File: src/rtl/ctrl_pkg.sv
// Shared types and constants for the hardwired control sequencer.
package ctrl_pkg;

  // Sequencer states: fetch T0..T2, execute T3..T6.
  typedef enum logic [3:0] {
    StIdle,
    StT0,
    StT1,
    StT2,
    StT3,
    StT4,
    StT5,
    StT6,
    StHalt
  } state_e;

  // Instruction classes that select the execute sequence.
  typedef enum logic [2:0] {
    ClsAlu3,
    ClsUnary,
    ClsMulDiv,
    ClsNop,
    ClsHalt,
    ClsIllegal
  } op_class_e;

  // Single-bit datapath strobes, registered together.
  typedef struct packed {
    logic pc_out;
    logic inc_pc;
    logic mar_in;
    logic z_in;
    logic zlow_out;
    logic zhigh_out;
    logic pc_in_en;
    logic read;
    logic mdr_in;
    logic mdr_out;
    logic ir_in;
    logic y_in;
    logic hi_in;
    logic lo_in;
  } strobe_t;

  localparam logic [4:0] OpAdd  = 5'b00011;
  localparam logic [4:0] OpSub  = 5'b00100;
  localparam logic [4:0] OpShr  = 5'b00101;
  localparam logic [4:0] OpShl  = 5'b00110;
  localparam logic [4:0] OpRor  = 5'b00111;
  localparam logic [4:0] OpRol  = 5'b01000;
  localparam logic [4:0] OpAnd  = 5'b01001;
  localparam logic [4:0] OpOr   = 5'b01010;
  localparam logic [4:0] OpMul  = 5'b01111;
  localparam logic [4:0] OpDiv  = 5'b10000;
  localparam logic [4:0] OpNeg  = 5'b10001;
  localparam logic [4:0] OpNot  = 5'b10010;
  localparam logic [4:0] OpNop  = 5'b11010;
  localparam logic [4:0] OpHalt = 5'b11011;

  // IR field positions.
  localparam int unsigned IrOpMsb = 31;
  localparam int unsigned IrOpLsb = 27;
  localparam int unsigned IrRaMsb = 26;
  localparam int unsigned IrRaLsb = 23;
  localparam int unsigned IrRbMsb = 22;
  localparam int unsigned IrRbLsb = 19;
  localparam int unsigned IrRcMsb = 18;
  localparam int unsigned IrRcLsb = 15;

  function automatic op_class_e op_class(input logic [4:0] op);
    op_class_e cls;
    case (op)
      OpAdd, OpSub, OpShr, OpShl, OpRor, OpRol, OpAnd, OpOr: cls = ClsAlu3;
      OpNeg, OpNot:                                          cls = ClsUnary;
      OpMul, OpDiv:                                          cls = ClsMulDiv;
      OpNop:                                                 cls = ClsNop;
      OpHalt:                                                cls = ClsHalt;
      default:                                               cls = ClsIllegal;
    endcase
    return cls;
  endfunction

endpackage

File: src/rtl/ctrl_sequencer_dec.sv
// 4-bit register index to one-hot enable vector; all zero when disabled.
module reg_onehot_dec #(
  parameter int unsigned NREG = 16
) (
  input  logic [3:0]      idx_i,
  input  logic            en_i,
  output logic [NREG-1:0] onehot_o
);

  // Index beyond NREG yields no enable rather than wrapping.
  always_comb begin
    onehot_o = '0;
    if (en_i && (32'(idx_i) < NREG)) begin
      onehot_o[idx_i] = 1'b1;
    end
  end

endmodule

File: src/rtl/ctrl_sequencer.sv
// Hardwired fetch/execute sequencer driving all datapath strobes.
// Outputs are registered from the next state so they are glitch-free and
// clear immediately on clr; pc_in alone is qualified by mem_rdy so the PC
// loads exactly once however long T1 is stretched.
module ctrl_sequencer
  import ctrl_pkg::*;
#(
  parameter int unsigned NREG = 16,
  parameter int unsigned OPW  = 5
) (
  input  logic            clk,
  input  logic            clr,
  input  logic            run,
  input  logic            mem_rdy,
  input  logic [31:0]     ir,
  output logic            pc_out,
  output logic            inc_pc,
  output logic            mar_in,
  output logic            z_in,
  output logic            zlow_out,
  output logic            zhigh_out,
  output logic            pc_in,
  output logic            read,
  output logic            mdr_in,
  output logic            mdr_out,
  output logic            ir_in,
  output logic            y_in,
  output logic            hi_in,
  output logic            lo_in,
  output logic [NREG-1:0] rin,
  output logic [NREG-1:0] rout,
  output logic [OPW-1:0]  alu_op,
  output logic            busy,
  output logic            halted,
  output logic            illegal
);

  state_e          state_q, state_d, end_state;
  logic [4:0]      op_q, op_d;
  logic [3:0]      ra_q, ra_d, rb_q, rb_d, rc_q, rc_d;
  logic            illegal_q, illegal_d;
  op_class_e       cls_q, cls_d, ir_cls;

  strobe_t         strb_q, strb_d;
  logic [NREG-1:0] rin_q, rin_d, rout_q, rout_d;
  logic [3:0]      rin_idx_d, rout_idx_d;
  logic            rin_en_d, rout_en_d;
  logic [OPW-1:0]  alu_op_q, alu_op_d;
  logic            busy_q, busy_d, halted_q, halted_d;

  logic            unused_ir;
  assign unused_ir = ^ir[IrRcLsb-1:0];

  // Next-state logic; IR fields are captured only when leaving T2.
  always_comb begin
    state_d   = state_q;
    op_d      = op_q;
    ra_d      = ra_q;
    rb_d      = rb_q;
    rc_d      = rc_q;
    illegal_d = illegal_q;
    cls_q     = op_class(op_q);
    ir_cls    = op_class(ir[IrOpMsb:IrOpLsb]);
    end_state = run ? StT0 : StIdle;
    unique case (state_q)
      StIdle: if (run) state_d = StT0;
      StT0:   state_d = StT1;
      StT1:   if (mem_rdy) state_d = StT2;
      StT2: begin
        op_d = ir[IrOpMsb:IrOpLsb];
        ra_d = ir[IrRaMsb:IrRaLsb];
        rb_d = ir[IrRbMsb:IrRbLsb];
        rc_d = ir[IrRcMsb:IrRcLsb];
        case (ir_cls)
          ClsAlu3, ClsUnary, ClsMulDiv: state_d = StT3;
          ClsHalt:                      state_d = StHalt;
          ClsIllegal: begin
            illegal_d = 1'b1;
            state_d   = end_state;
          end
          default:                      state_d = end_state;
        endcase
      end
      StT3:   state_d = StT4;
      StT4:   state_d = (cls_q == ClsUnary) ? end_state : StT5;
      StT5:   state_d = (cls_q == ClsMulDiv) ? StT6 : end_state;
      StT6:   state_d = end_state;
      StHalt: state_d = StHalt;
      default: state_d = StIdle;
    endcase
  end

  // Output decode of the upcoming state, registered below.
  always_comb begin
    strb_d     = '0;
    rin_idx_d  = '0;
    rin_en_d   = 1'b0;
    rout_idx_d = '0;
    rout_en_d  = 1'b0;
    alu_op_d   = '0;
    cls_d      = op_class(op_d);
    busy_d     = !(state_d inside {StIdle, StHalt});
    halted_d   = (state_d == StHalt);
    unique case (state_d)
      StT0: begin
        strb_d.pc_out = 1'b1;
        strb_d.mar_in = 1'b1;
        strb_d.inc_pc = 1'b1;
        strb_d.z_in   = 1'b1;
      end
      StT1: begin
        strb_d.zlow_out = 1'b1;
        strb_d.pc_in_en = 1'b1;
        strb_d.read     = 1'b1;
        strb_d.mdr_in   = 1'b1;
      end
      StT2: begin
        strb_d.mdr_out = 1'b1;
        strb_d.ir_in   = 1'b1;
      end
      StT3: begin
        rout_en_d = 1'b1;
        if (cls_d == ClsMulDiv) begin
          rout_idx_d  = ra_d;
          strb_d.y_in = 1'b1;
        end else if (cls_d == ClsUnary) begin
          rout_idx_d  = rb_d;
          alu_op_d    = OPW'(op_d);
          strb_d.z_in = 1'b1;
        end else begin
          rout_idx_d  = rb_d;
          strb_d.y_in = 1'b1;
        end
      end
      StT4: begin
        if (cls_d == ClsUnary) begin
          strb_d.zlow_out = 1'b1;
          rin_en_d        = 1'b1;
          rin_idx_d       = ra_d;
        end else begin
          rout_en_d   = 1'b1;
          rout_idx_d  = (cls_d == ClsMulDiv) ? rb_d : rc_d;
          alu_op_d    = OPW'(op_d);
          strb_d.z_in = 1'b1;
        end
      end
      StT5: begin
        strb_d.zlow_out = 1'b1;
        if (cls_d == ClsMulDiv) begin
          strb_d.lo_in = 1'b1;
        end else begin
          rin_en_d  = 1'b1;
          rin_idx_d = ra_d;
        end
      end
      StT6: begin
        strb_d.zhigh_out = 1'b1;
        strb_d.hi_in     = 1'b1;
      end
      default: ;
    endcase
  end

  reg_onehot_dec #(
    .NREG(NREG)
  ) u_rin_dec (
    .idx_i    (rin_idx_d),
    .en_i     (rin_en_d),
    .onehot_o (rin_d)
  );

  reg_onehot_dec #(
    .NREG(NREG)
  ) u_rout_dec (
    .idx_i    (rout_idx_d),
    .en_i     (rout_en_d),
    .onehot_o (rout_d)
  );

  // State, latched IR fields and registered outputs.
  always_ff @(posedge clk or negedge clr) begin
    if (!clr) begin
      state_q   <= StIdle;
      op_q      <= '0;
      ra_q      <= '0;
      rb_q      <= '0;
      rc_q      <= '0;
      illegal_q <= 1'b0;
      strb_q    <= '0;
      rin_q     <= '0;
      rout_q    <= '0;
      alu_op_q  <= '0;
      busy_q    <= 1'b0;
      halted_q  <= 1'b0;
    end else begin
      state_q   <= state_d;
      op_q      <= op_d;
      ra_q      <= ra_d;
      rb_q      <= rb_d;
      rc_q      <= rc_d;
      illegal_q <= illegal_d;
      strb_q    <= strb_d;
      rin_q     <= rin_d;
      rout_q    <= rout_d;
      alu_op_q  <= alu_op_d;
      busy_q    <= busy_d;
      halted_q  <= halted_d;
    end
  end

  assign pc_out    = strb_q.pc_out;
  assign inc_pc    = strb_q.inc_pc;
  assign mar_in    = strb_q.mar_in;
  assign z_in      = strb_q.z_in;
  assign zlow_out  = strb_q.zlow_out;
  assign zhigh_out = strb_q.zhigh_out;
  assign pc_in     = strb_q.pc_in_en & mem_rdy;
  assign read      = strb_q.read;
  assign mdr_in    = strb_q.mdr_in;
  assign mdr_out   = strb_q.mdr_out;
  assign ir_in     = strb_q.ir_in;
  assign y_in      = strb_q.y_in;
  assign hi_in     = strb_q.hi_in;
  assign lo_in     = strb_q.lo_in;
  assign rin       = rin_q;
  assign rout      = rout_q;
  assign alu_op    = alu_op_q;
  assign busy      = busy_q;
  assign halted    = halted_q;
  assign illegal   = illegal_q;

endmodule

File: config.mk
export PLATFORM = asap7
export DESIGN_NAME = ctrl_sequencer
export DESIGN_NICKNAME = d
export VERILOG_FILES = /design/src/rtl/ctrl_pkg.sv /design/src/rtl/ctrl_sequencer_dec.sv /design/src/rtl/ctrl_sequencer.sv
export SDC_FILE = /design/constraint.sdc
export NUM_CORES = 1
export LEC_CHECK = 0
export ABC_AREA = 1
export CAP_MARGIN = 15
export CORE_MARGIN = 1.2
export CORE_UTILIZATION = 39
export CORNER = TC
export DETAILED_ROUTE_END_ITERATION = 6
export DONT_BUFFER_PORTS = 1
export GPL_ROUTABILITY_DRIVEN = 0
export GPL_TIMING_DRIVEN = 0
export PLACE_DENSITY = 0.67
export SLEW_MARGIN = 10
export SYNTH_ARGS = -nofsm -noshare
export SYNTH_HDL_FRONTEND = slang
export SYNTH_SLANG_ARGS = --single-unit
File: constraint.sdc
# times in ps, capacitances in fF
create_clock -name clk -period 480 [get_ports clk]
set_clock_uncertainty 5 [all_clocks]
set_input_delay 48 -clock clk [delete_from_list [all_inputs] [get_ports clk]]
set_output_delay 48 -clock clk [all_outputs]
set_load 2 [all_outputs]
### Word level (Yosys, flattened, before mapping)

Memories as Yosys holds them, arrays and structs flattened.
Index checks and enable logic that the tools add are counted.

* bits in registers: 74
* ROM bits: 288
* input port bits: 36
* output and inout bits: 54
* logic and storage cells: 110
* memories kept: 3

Memory list
* (no name shown): depth 32, bits a word 3, rd ports 1, clocked after Yosys merged registers in 0, write ports 0, RTL line ctrl_pkg.sv:72 `case (op)`
* (no name shown): depth 32, bits a word 3, rd ports 1, clocked after Yosys merged registers in 0, write ports 0, RTL line ctrl_pkg.sv:72
* (no name shown): depth 32, bits a word 3, rd ports 1, clocked after Yosys merged registers in 0, write ports 0, RTL line ctrl_pkg.sv:72

* $lt $le $gt $ge: 4
* eq/ne operators: 24
* mux-type cells: 44
* bitwise logic cells: 1
* reduce and logical (&&, ||, !) cells: 10

Operators by type and width (number)
* 2-to-1 mux 4 bit: 10
* case mux 4 bit (9 select lines): 1
* == test 4 x 3 -> 1 bit (second input constant): 8
* 2-to-1 mux 16 bit: 2
* case mux 4 bit (2 select lines): 3
* 2-to-1 mux 5 bit: 4
* == test 4 x 2 -> 1 bit (second input constant): 4
* 2-to-1 mux 1 bit: 12
* 2-to-1 mux 3 bit: 4
* < comparator 4 x 5 -> 1 bit (second input constant): 2
* case mux 5 bit (2 select lines): 1
* == test 3 x 1 -> 1 bit (second input constant): 3
* == test 3 x 2 -> 1 bit (second input constant): 3
* demux 1 bit (select 4 bit): 2
* == test 4 x 1 -> 1 bit (second input constant): 2
* == test 4 bit (second input constant): 2
* greater-or-equal comparator 4 x 1 -> 1 bit (second input constant): 2
* zero test 4 bit: 2
* == test 3 bit (second input constant): 2
* case mux 1 bit (2 select lines): 3
* zero test 3 bit: 1
* case mux 1 bit (3 select lines): 1
* OR reduction 3 bit: 1
* logical AND 1 bit: 2
* other kinds (6): 6

### Logic depth before layout (Yosys ltp)

Gate-level depths: netlist of run 1.
An unclocked memory read counts as a cell.

* depth after elaboration: 12
* mapped depth: 17
* depth with buffers taken out: 16

### Modules after synthesis

From an unflattened synthesis of run 1, not the netlist that was laid out.

* cells, all modules: 455
* area, all modules: 61.382 µm²

By module, submodules not included
* ctrl_sequencer: instances 1, cells an instance 397, area an instance 55.360 µm²
* reg_onehot_dec at u_rout_dec: instances 1, cells an instance 29, area an instance 3.310 µm²
* reg_onehot_dec at u_rin_dec: instances 1, cells an instance 29, area an instance 2.712 µm²

### Worst setup path before layout of run 1

Ideal clock, no wire load.

* path type: reg2reg
* start point: register state_q[2]
* end point: register rout_q[7] (netlist: rout[7])
* arrival: 406.9 ps
* data required time: 450.2 ps
* path slack: 43.4 ps
* cell stages (with the launch flop): 16
* path buffers: 2
* period minus slack after synthesis: 436.6 ps
* cells stage by stage: DFFASRHQNx1 -> AND2x4 -> BUFx12f -> NAND2x2 -> BUFx6f -> OAI21x1 -> NAND2x1 -> OAI21x1 -> NOR2x2 -> AOI21x1 -> NOR2x1 -> OAI21x1 -> OAI21x1 -> INVx2 -> NAND2x1 -> NOR2x1

* longest elaborated chain between the ends: 12
* elaborated cells between the ends (all ways): 33
* classes of those cells: order compare (2); eq/ne (12); mux (16); reduce/logical (2); memory (1)

RTL lines
* from (decl): RTL line ctrl_sequencer.sv:38 `state_e state_q, state_d, end_state;`
* from (signal assigned): RTL line ctrl_sequencer.sv:183 `state_q <= StIdle;`
* from (signal assigned): RTL line ctrl_sequencer.sv:196 `state_q <= state_d;`
* == test 4 x 2 -> 1 bit: RTL line ctrl_sequencer.sv:65 `unique case (state_q)`
* 2-to-1 mux 5 bit: RTL line ctrl_sequencer.sv:65
* memory read (32 x 3 bit)
* == test 3 x 2 -> 1 bit: RTL line ctrl_sequencer.sv:123, ctrl_sequencer.sv:142
* 2-to-1 mux 4 bit: RTL line ctrl_sequencer.sv:142 `rout_idx_d = (cls_d == ClsMulDiv) ? rb_d : rc_d;`
* 2-to-1 mux 4 bit: RTL line ctrl_sequencer.sv:136 `if (cls_d == ClsUnary) begin`
* case mux 4 bit (2 select lines): RTL line ctrl_sequencer.sv:104 `unique case (state_d)`
* < comparator 4 x 5 -> 1 bit (implied by the code) / greater-or-equal comparator 4 x 1 -> 1 bit (equally long branches): RTL line ctrl_sequencer_dec.sv:14 `onehot_o[idx_i] = 1'b1;`
* logical AND 1 bit (implied by the code): RTL line ctrl_sequencer_dec.sv:14
* 2-to-1 mux 1 bit (implied by the code): RTL line ctrl_sequencer_dec.sv:14
* demux 1 bit (select 4 bit): RTL line ctrl_sequencer_dec.sv:14
* 2-to-1 mux 16 bit (*): RTL line ctrl_sequencer_dec.sv:13 `if (en_i && (32'(idx_i) < NREG)) begin`
* via rout_d[7]: RTL line ctrl_sequencer.sv:45 `logic [NREG-1:0] rin_q, rin_d, rout_q, rout_d;`
* to (signal assigned): RTL line ctrl_sequencer.sv:204 `rout_q <= rout_d;`
* to (decl): RTL line ctrl_sequencer.sv:45

Mark *: on every way through the listed nets, which the timed path passes. The rest lies on a longest branch.
A chain may end at the register's enable or synchronous reset.

### Worst setup path in the final report of run 1

* start point: register state_q[0]
* end point: register rin_q[5] (netlist: rin[5])

* longest elaborated chain between the ends: 11
* elaborated cells between the ends (all ways): 31
* classes of those cells: order compare (2); eq/ne (12); mux (14); reduce/logical (2); memory (1)

RTL lines
* == test 4 x 2 -> 1 bit (*): RTL line ctrl_sequencer.sv:65
* 2-to-1 mux 5 bit (*): RTL line ctrl_sequencer.sv:65
* via op_d[0]: RTL line ctrl_sequencer.sv:39 `logic [4:0] op_q, op_d;`
* memory read (32 x 3 bit) (*)
* == test 3 x 2 -> 1 bit / == test 3 x 1 -> 1 bit (equally long branches): RTL line ctrl_sequencer.sv:149, ctrl_sequencer.sv:136
* 2-to-1 mux 4 bit (on tied branches): RTL line ctrl_sequencer.sv:149, ctrl_sequencer.sv:136
* case mux 4 bit (2 select lines): RTL line ctrl_sequencer.sv:104
* < comparator 4 x 5 -> 1 bit (implied by the code) / greater-or-equal comparator 4 x 1 -> 1 bit (equally long branches): RTL line ctrl_sequencer_dec.sv:14
* logical AND 1 bit (implied by the code): RTL line ctrl_sequencer_dec.sv:14
* 2-to-1 mux 1 bit (implied by the code): RTL line ctrl_sequencer_dec.sv:14
* demux 1 bit (select 4 bit): RTL line ctrl_sequencer_dec.sv:14
* 2-to-1 mux 16 bit (*): RTL line ctrl_sequencer_dec.sv:13
* via rin_d[5]: RTL line ctrl_sequencer.sv:45
* to (signal assigned): RTL line ctrl_sequencer.sv:203 `rin_q <= rin_d;`
* to (decl): RTL line ctrl_sequencer.sv:45

Marks and branches as above.

==> results of run 1 <==
==> critical path, cell delays in order, from the launching register on <==
cell         delay [ps]
DFFASRHQNx1          84
NOR2x2               39
INVx5                23
OAI21x1              14
NAND2x1              36
NOR2x1               21
AOI21x1              24
NAND2x1              27
AOI21x1              28
AND2x2               27
NAND2x1              18
NAND2x1              27
AND2x2               29
NAND2x1              21
NOR2x1               15
==> report_power, final <==
group / leakage [nW] / total, mW / switching (mW) / internal, mW
Combinational: 28.7 / 0.495 / 0.320 / 0.175
Clock: 1.94 / 0.113 / 0.0632 / 0.0494
Sequential: 10.4 / 0.198 / 0.0219 / 0.176
Total: 41.1 / 0.805 / 0.405 / 0.400
==> kinds of logic (layout without fill, tap and decap cells) <==
family | Yosys count | in the layout | synth area share [%]
DFF | 68 | 68 | 45.8
buffers and inverters | 113 | 158 | 10.1
AOI/OAI and AO/OA | 77 | 77 | 14.7
and+or+nand+nor | 167 | 168 | 29.3
other | 1 | 68 | 0.0777
==> registers in the layout, summed over array words and instances, names as in the netlist, 3 cells and up <==
register,cells
rin,16
state_q,3
rout,16
rb_q,4
op_q,5
alu_op,5
rc_q,4
ra_q,4
==> how the worst min path moves through the flow <==
stage / cells after the start / end / slack, ps / startpoint
after CTS: 2 / op_q[4] / 1 / ir[31]
after floorplan: 0 / alu_op[0] / 22 / clr
final: 3 / rb_q[0] / 2 / ir[19]
after global placement: 0 / illegal / 25 / clr
after detailed placement: 0 / illegal / 24 / clr
after global routing: 3 / rb_q[3] / 0.4 / ir[22]
==> layout make-up <==
type,count,area (µm²)
tie cells,68,2.97
flip-flops and latches,68,25.8
plain buffers,11,1.06
well taps,86,2.51
multi-input cells,245,25.0
repair buffers,29,2.58
clock inverters,5,0.423
clock buffers,11,1.20
fillers,767,72.4
inverters,102,4.62
==> cells in the final DEF, fill, tap and decap left out, types with 10 or more instances in the layout <==
| cell type | netlist | layout |
|---|---|---|
| NAND2x1 | 52 | 50 |
| NOR2x1 | 64 | 65 |
| AND2x2 | 14 | 14 |
| AO21x1 | 20 | 20 |
| INVx1 | 95 | 95 |
| OAI21x1 | 25 | 25 |
| DFFASRHQNx1 | 68 | 68 |
| BUFx3 | 0 | 10 |
| OA21x2 | 15 | 15 |
| NAND3x1 | 11 | 11 |
| BUFx2 | 9 | 25 |
| AOI21x1 | 13 | 13 |
| TIEHIx1 | 1 | 68 |
==> metrics by stage <==
| stage | hold slack, ps | std cells | power, mW |
|---|---|---|---|
| 6_report | 2.10 | 625 | 0.805 |
| 3_5_place_dp | 24.4 | 579 | 0.663 |
| 3_3_place_gp | 24.7 | 579 | 0.658 |
| 2_1_floorplan | 21.8 | 493 | 0.621 |
| 4_1_cts | 1.17 | 608 | 0.781 |
| 5_1_grt | 0.384 | 625 | 0.841 |
==> what timing repair did <==
| action | CTS | global route |
|---|---|---|
| endpoints found under the hold margin | 78 | 5 |
| hold buffers | 13 | 3 |
| setup buffers | 0 | 13 |
| endpoints found under the setup margin | 0 | 24 |
==> layer usage <==
metal	vias to the layer above	routed length [µm]	track usage [%]	share of wire (%)
M3	168	519	13.0	51
M6	0	0	0	0
M4	59	65	1.92	6.4
M2	1987	386	12.6	38
M1	1428	-	-	-
M7	-	0	0	0
M5	0	39	2.44	3.9
==> flow_summary.ini, run 1 <==
[logic_synthesis]
async_flop_share_pct = 100
synth_area_leaders = DFFASRHQNx1, NOR2x1, NAND2x1
syn_area_um2 = 56.3
synth-seq-cells = 68
ys.flop_type = DFFASRHQNx1
avgSynthCellArea_um2 = 0.132
synth_top_area_share_pct = 45.8
synth_seq_area_share_pct = 45.8
synth_top_cell_by_area = DFFASRHQNx1
synth_cells = 426
synth.distinct_cells = 30
ys_warn_count = 1
netlist_top_cells_count = INVx1, DFFASRHQNx1, NOR2x1
synth_most_common_cell = INVx1

[sta]
drv_slew = 0
finalCritPeriodShare_pct = 96.1
finalHoldViolations = 0
finalSetupTns_ps = 0
finalSetupViolCount = 0
max_freq_ghz = 2.17
max_slew_margin_pct = 41.3
finalCriticalPeriod_ps = 461
setup_ws_ps = 18.9
tightest_slew_ps = 188

[critical_path]
r2r_end = rin[5]
r2r_cells = 14
arrival_ps = 501
worst_setup_path_start_kind = flip-flop
rr_startpoint = state_q[0]
end_kind = flip-flop
r2r_slack_ps = 19
cp-endpoint = rin[5]
crit_type = flip-flop to flip-flop
critical_path_required_ps = 520
cp_max_fo = 8
setup.worst_path.start = state_q[0]

[layout]
final_util_pct = 47.7
drive_gt1_share_pct = 19.7
final_area_um2 = 66.1
final_nets = 570
antennaDiodeCount = 0
syn_to_final_growth_pct = 17.5

[placed_design]
dp_hpwl_um = 800
pre_cts_slack_ps = 4.42
port_buffers = 0
placed_cell_area_um2 = 61.7

[run]
cap_viol_max_count = 0

[routing]
avgRoutedWirePerCell_um = 1.62
vias = 3642
drc = 0
ant_nets = 0
routed_wl_um = 1010
drt-initial-drc-count = 44
vias_per_cell = 5.83
dr.pass1.iters = 2

[power_and_ir_drop]
ir_drop_mv = 3.43
power_density_nw_per_um2 = 12200
p_leak_nw = 41.1

[die]
die_w_um = 14.4
die_area_um2 = 208
io_pins = 90
core.rowCount = 43
core_area_um2 = 139
initial_core_util_pct = 40.6
die_y_um = 14.4

[cts]
clkTransAtPathRegs_ps = 24
insertion_delay_ps = 63
cts_htree_levels = 3
clk_path_buf_depth = 2
cts_root_buffer = BUFx4
cts_buffers = 9
clock-sinks = 68
cts_tree = done

[global_route]
grt_pass1_wl_um = 1650
grt.overflow.total = 0
grt_pass1_vias = 3478
grt_max_degree = 69
grt_use_total_pct = 6.16

[run_status]
status = finished, final reports clean

[worst_hold_path]
worstHoldPathType = input port to flip-flop
(Power assumes the default switching activity.)
==> run 2: changes to the inputs <==
CELL_PAD_IN_SITES_DETAIL_PLACEMENT = 1   (was not set)
CELL_PAD_IN_SITES_GLOBAL_PLACEMENT = 1   (was not set)
PLACE_DENSITY = 0.78   (was 0.67)
REMOVE_ABC_BUFFERS = 1   (was not set)
==> flow_summary.ini, run 2 (synthesized netlist as in run 1, its figures left out) <==
[worst_hold_path]
hp-start = ir[22]
min_path_cells = 3
worstHoldPathType = input port to flip-flop
min_to = rb_q[3]

[die]
io_pins = 90
die_w_um = 14.4
die_y_um = 14.4
core.rowCount = 43
core_area_um2 = 139
die_area_um2 = 208
initial_core_util_pct = 40.6

[sta]
rsz0062_at_grt = false
finalCriticalPeriod_ps = 457
finalCritPeriodShare_pct = 95.1
max_slew_margin_pct = 54.3
drv_slew = 0
finalHoldViolations = 0
finalSetupViolCount = 0
tightest_slew_ps = 146
max_freq_ghz = 2.19
whs_ps = 2.50

[critical_path]
r2r_slack_ps = 23
cp_max_fo = 8
r2r_end = rout[0]
cpLargestDelayFamily = simple AND/OR/NAND/NOR gates
arrival_ps = 506
rr_startpoint = state_q[0]
critical_path_required_ps = 529
slowest_delay_ps = 76
end_kind = flip-flop
worstPathCellList = NOR2x2, BUFx6f, INVx5, OAI21x1, NAND2x1, NAND2x1, NOR2x1, INVx1, NAND2x2, AOI21x1, AOI21x1, INVx2, OAI21x1, INVx2, NAND2x1, NOR2x1
cp_common_cell = NAND2x1
cp_slowest_cell = DFFASRHQNx1
r2r_cells = 16
crit_type = flip-flop to flip-flop
path_buf_inv = 5
worst_setup_path_start_kind = flip-flop

[layout]
final_nets = 559
final_cell_mix = INVx1, DFFASRHQNx1, TIEHIx1
fin_cells = 614
final_area_um2 = 65.2
antennaDiodeCount = 0
drive_gt1_share_pct = 17.6
final_common_cell = INVx1
syn_to_final_growth_pct = 15.9

[routing]
routed_wl_um = 1060
drc = 0
ant_nets = 0
vias = 3584
m3WireLength_um = 533
avgRoutedWirePerCell_um = 1.72
vias_per_cell = 5.84
drt-initial-drc-count = 77
wl_m4_um = 76
dr.pass1.iters = 3
wl_m2_um = 400

[placed_design]
dp.cells = 568
placed_cell_area_um2 = 60.7
dp_hpwl_um = 810
port_buffers = 0

[power_and_ir_drop]
ir_drop_mv = 3.51
power_density_nw_per_um2 = 12300
p_leak_nw = 39.5
p_total_uw = 801

[cts]
cts_buffers = 9
clock-sinks = 68
cts_root_buffer = BUFx4
insertion_delay_ps = 63
clkTransAtPathRegs_ps = 22
cts_htree_levels = 3
cts_tree = done
clk_path_buf_depth = 2

[global_route]
grt_pass1_vias = 3547
grt_max_degree = 69
grt_pass1_wl_um = 1730
grt.overflow.total = 0
grt_use_total_pct = 6.46

[run]
cap_viol_max_count = 0

[run_status]
status = finished, final reports clean
run 2: layout make-up:
cell class,count,area (µm²)
fill,930,73.3
sequential,68,25.8
multi-input combinational,246,25.0
inverter,102,4.62
tie,68,2.97
tap,86,2.51
timing repair buffer,28,2.49
clock buffer,14,1.65
clock inverter,2,0.175
run 2: metrics by stage:
step | util [%] | worst slack (ps) | setup TNS [ps]
floorplan | - | 11.4 | 0
global placement | 43.8 | -47.7 | -1090
detailed placement | 43.8 | -54.8 | -1213
CTS | 46.5 | 6.86 | 0
global route | 47.1 | 0.481 | 0
finish | 47.1 | 23.5 | 0
run 2: worst max-delay path by stage:
stage	cells after the start	end	from	slack (ps)
2_1_floorplan	14	rout[7]	state_q[1]	11
3_3_place_gp	14	rout[11]	state_q[1]	-48
3_5_place_dp	14	rout[11]	state_q[1]	-55
4_1_cts	16	rin[15]	state_q[1]	7
5_1_grt	16	rout[0]	state_q[0]	0.5
6_report	16	rout[0]	state_q[0]	23
run 2: routing by layer:
layer	track usage (%)	up-vias	part of all wire [%]
M7	0	-	0
M6	0	0	0
M5	2.50	0	4.4
M4	1.91	59	7.2
M3	13.4	165	50
M2	13.7	1953	38
M1	-	1407	-
run 2: repair_timing:
action,in CTS,in global routing
hold buffers,14,2
gates cloned,2,0
pin swaps,2,2
setup endpoints to repair,36,24
hold endpoints to repair,79,4
setup buffers,6,6
run 2: worst register-to-register path, stage delays in order, from the launching register on:
cell and delay (ps):
DFFASRHQNx1 76, NOR2x2 20, BUFx6f 26, INVx5 20
OAI21x1 13, NAND2x1 37, NAND2x1 18, NOR2x1 24
INVx1 19, NAND2x2 23, AOI21x1 19, AOI21x1 39
INVx2 20, OAI21x1 27, INVx2 15, NAND2x1 29
NOR2x1 19
run 2: where the power goes:
part | internal [mW] | switching (mW) | total (mW)
registers | 0.176 | 0.0206 | 0.196
logic | 0.162 | 0.320 | 0.481
clock network | 0.0640 | 0.0592 | 0.123
total | 0.401 | 0.400 | 0.801
==> run 3: changes to the inputs <==
--- a/config.mk
+++ b/config.mk
@@ -13,4 +13,5 @@
 export CORE_UTILIZATION = 39
 export CORNER = TC
+export CTS_BUF_LIST = BUFx4_ASAP7_75t_R BUFx8_ASAP7_75t_R
 export DETAILED_ROUTE_END_ITERATION = 6
 export DONT_BUFFER_PORTS = 1
==> constraint.sdc (replaced) <==
# times in ps, capacitances in fF
create_clock -name clk -period 480 [get_ports clk]
set_clock_uncertainty 5 [all_clocks]
set_input_delay 96 -clock clk [delete_from_list [all_inputs] [get_ports clk]]
set_output_delay 96 -clock clk [all_outputs]
set_load 2 [all_outputs]
==> flow_summary.ini, run 3 (synthesized netlist as in run 1, its figures left out) <==
[run_status]
status = finished, final reports clean

[layout]
drive_gt1_share_pct = 15.9
syn_to_final_growth_pct = 13.8
antennaDiodeCount = 0
final_cell_mix = INVx1, DFFASRHQNx1, TIEHIx1
final_common_cell = INVx1
n_fill_cell = 924
final_nets = 547
multiInputGateArea_um2 = 25.1
seqCellArea_um2 = 25.8

[die]
core_area_um2 = 139
die_y_um = 14.4
die_w_um = 14.4
die_area_um2 = 208
io_pins = 90
core.rowCount = 43
initial_core_util_pct = 40.6

[routing]
vias_per_cell = 5.92
vias = 3561
drc = 0
ant_nets = 0
routed_wl_um = 1070
drt-initial-drc-count = 59
avgRoutedWirePerCell_um = 1.77
dr.pass1.iters = 3

[sta]
tightest_slew_ps = 98.6
finalHoldViolations = 0
finalCriticalPeriod_ps = 456
drv_slew = 0
rsz0062_at_grt = false
finalCritPeriodShare_pct = 94.9
max_freq_ghz = 2.19
finalSetupViolCount = 0
whs_ps = 3.65
max_slew_margin_pct = 69.2
setup_ws_ps = 24.4

[cts]
cts_root_buffer = BUFx4
cts_tree = done
clock-sinks = 68
cts_htree_levels = 3
clk_path_buf_depth = 2
insertion_delay_ps = 62
clkTransAtPathRegs_ps = 23
cts_buffers = 9

[critical_path]
end_kind = flip-flop
critical_path_required_ps = 518
cp_max_fo = 8
arrival_ps = 494
worst_setup_path_start_kind = flip-flop
crit_type = flip-flop to flip-flop

[power_and_ir_drop]
ir_drop_mv = 3.43
p_total_uw = 786
p_leak_nw = 38.2
power_density_nw_per_um2 = 12300

[run]
cap_viol_max_count = 0

[global_route]
grt_use_total_pct = 6.44
grt_pass1_vias = 3481
grt_max_degree = 69
grt_pass1_wl_um = 1720
grt.overflow.total = 0

[placed_design]
dp_hpwl_um = 810
pre_cts_slack_ps = -54.8
port_buffers = 0

[worst_hold_path]
worstHoldPathType = input port to async pin
-- run 3: changes by cell type in the layout (fill, tap and decap cells not counted), sizes merged --
| cell | before | now |
|---|---|---|
| INV | 104 | 106 |
| BUF | 42 | 28 |
-- run 3: per-layer routing --
| layer | wire (µm) | GRT usage (%) | part of all wire [%] | vias up |
|---|---|---|---|---|
| M7 | 0 | 0 | 0 | - |
| M6 | 0 | 0 | 0 | 0 |
| M5 | 47 | 2.72 | 4.4 | 0 |
| M4 | 71 | 1.58 | 6.6 | 58 |
| M3 | 551 | 13.5 | 52 | 165 |
| M2 | 397 | 13.6 | 37 | 1955 |
| M1 | - | - | - | 1383 |
-- run 3: path summary, 6_finish.rpt --
kind	start	end	slack, ps	cells past startpoint
worst max-delay path	state_q[1]	rin[5]	24	15
worst min-delay path	clr	state_q[1]	4	0
worst max register to register	state_q[1]	rin[5]	24	15
worst min register to register	illegal	illegal	51	1
max in group asynchronous	clr	halted	434	1
min in group clk	mem_rdy	ir_in	29	1
-- run 3: metrics by stage --
stage	area (µm²)	utilization (%)	TNS, ps	std cells
2_1_floorplan	58.2	-	0	482
3_3_place_gp	60.7	43.8	-1090	568
3_5_place_dp	60.7	43.8	-1213	568
4_1_cts	63.1	45.6	0	592
5_1_grt	64.1	46.2	0	602
6_report	64.1	46.2	0	602
-- run 3: repair_timing --
action	CTS	global route
endpoints found under the hold margin	0	1
hold buffers	0	3
setup buffers	6	7
gates cloned	2	0
pin swaps	2	2
setup endpoints to repair	36	24
gates resized for setup	0	2
-- run 3: area by class of cell --
class / instances / share of cell area [%]
inverters: 102 / 7.21
tie cells: 68 / 4.64
well taps: 86 / 3.91
repair buffers: 16 / 2.39
multi-input cells: 246 / 39.1
clock inverters: 4 / 0.455
flip-flops and latches: 68 / 40.2
clock buffers: 12 / 2.03
-- run 3: power by group --
group	switching, mW	internal (mW)	total, mW
combinational	0.318	0.162	0.479
clock	0.0592	0.0510	0.110
sequential	0.0210	0.176	0.197
total	0.398	0.388	0.786
-- run 3: worst max-delay path: stages, from the launching register on --
cell,delay [ps]
DFFASRHQNx1,82
NOR2x2,17
BUFx6f,25
BUFx6f,22
NAND3x1,11
NAND2x1,33
NOR2x1,21
AOI21x1,24
NAND2x1,26
AOI21x1,27
AND2x2,27
NAND2x1,18
NAND2x1,26
AND2x2,29
NAND2x1,20
NOR2x1,15
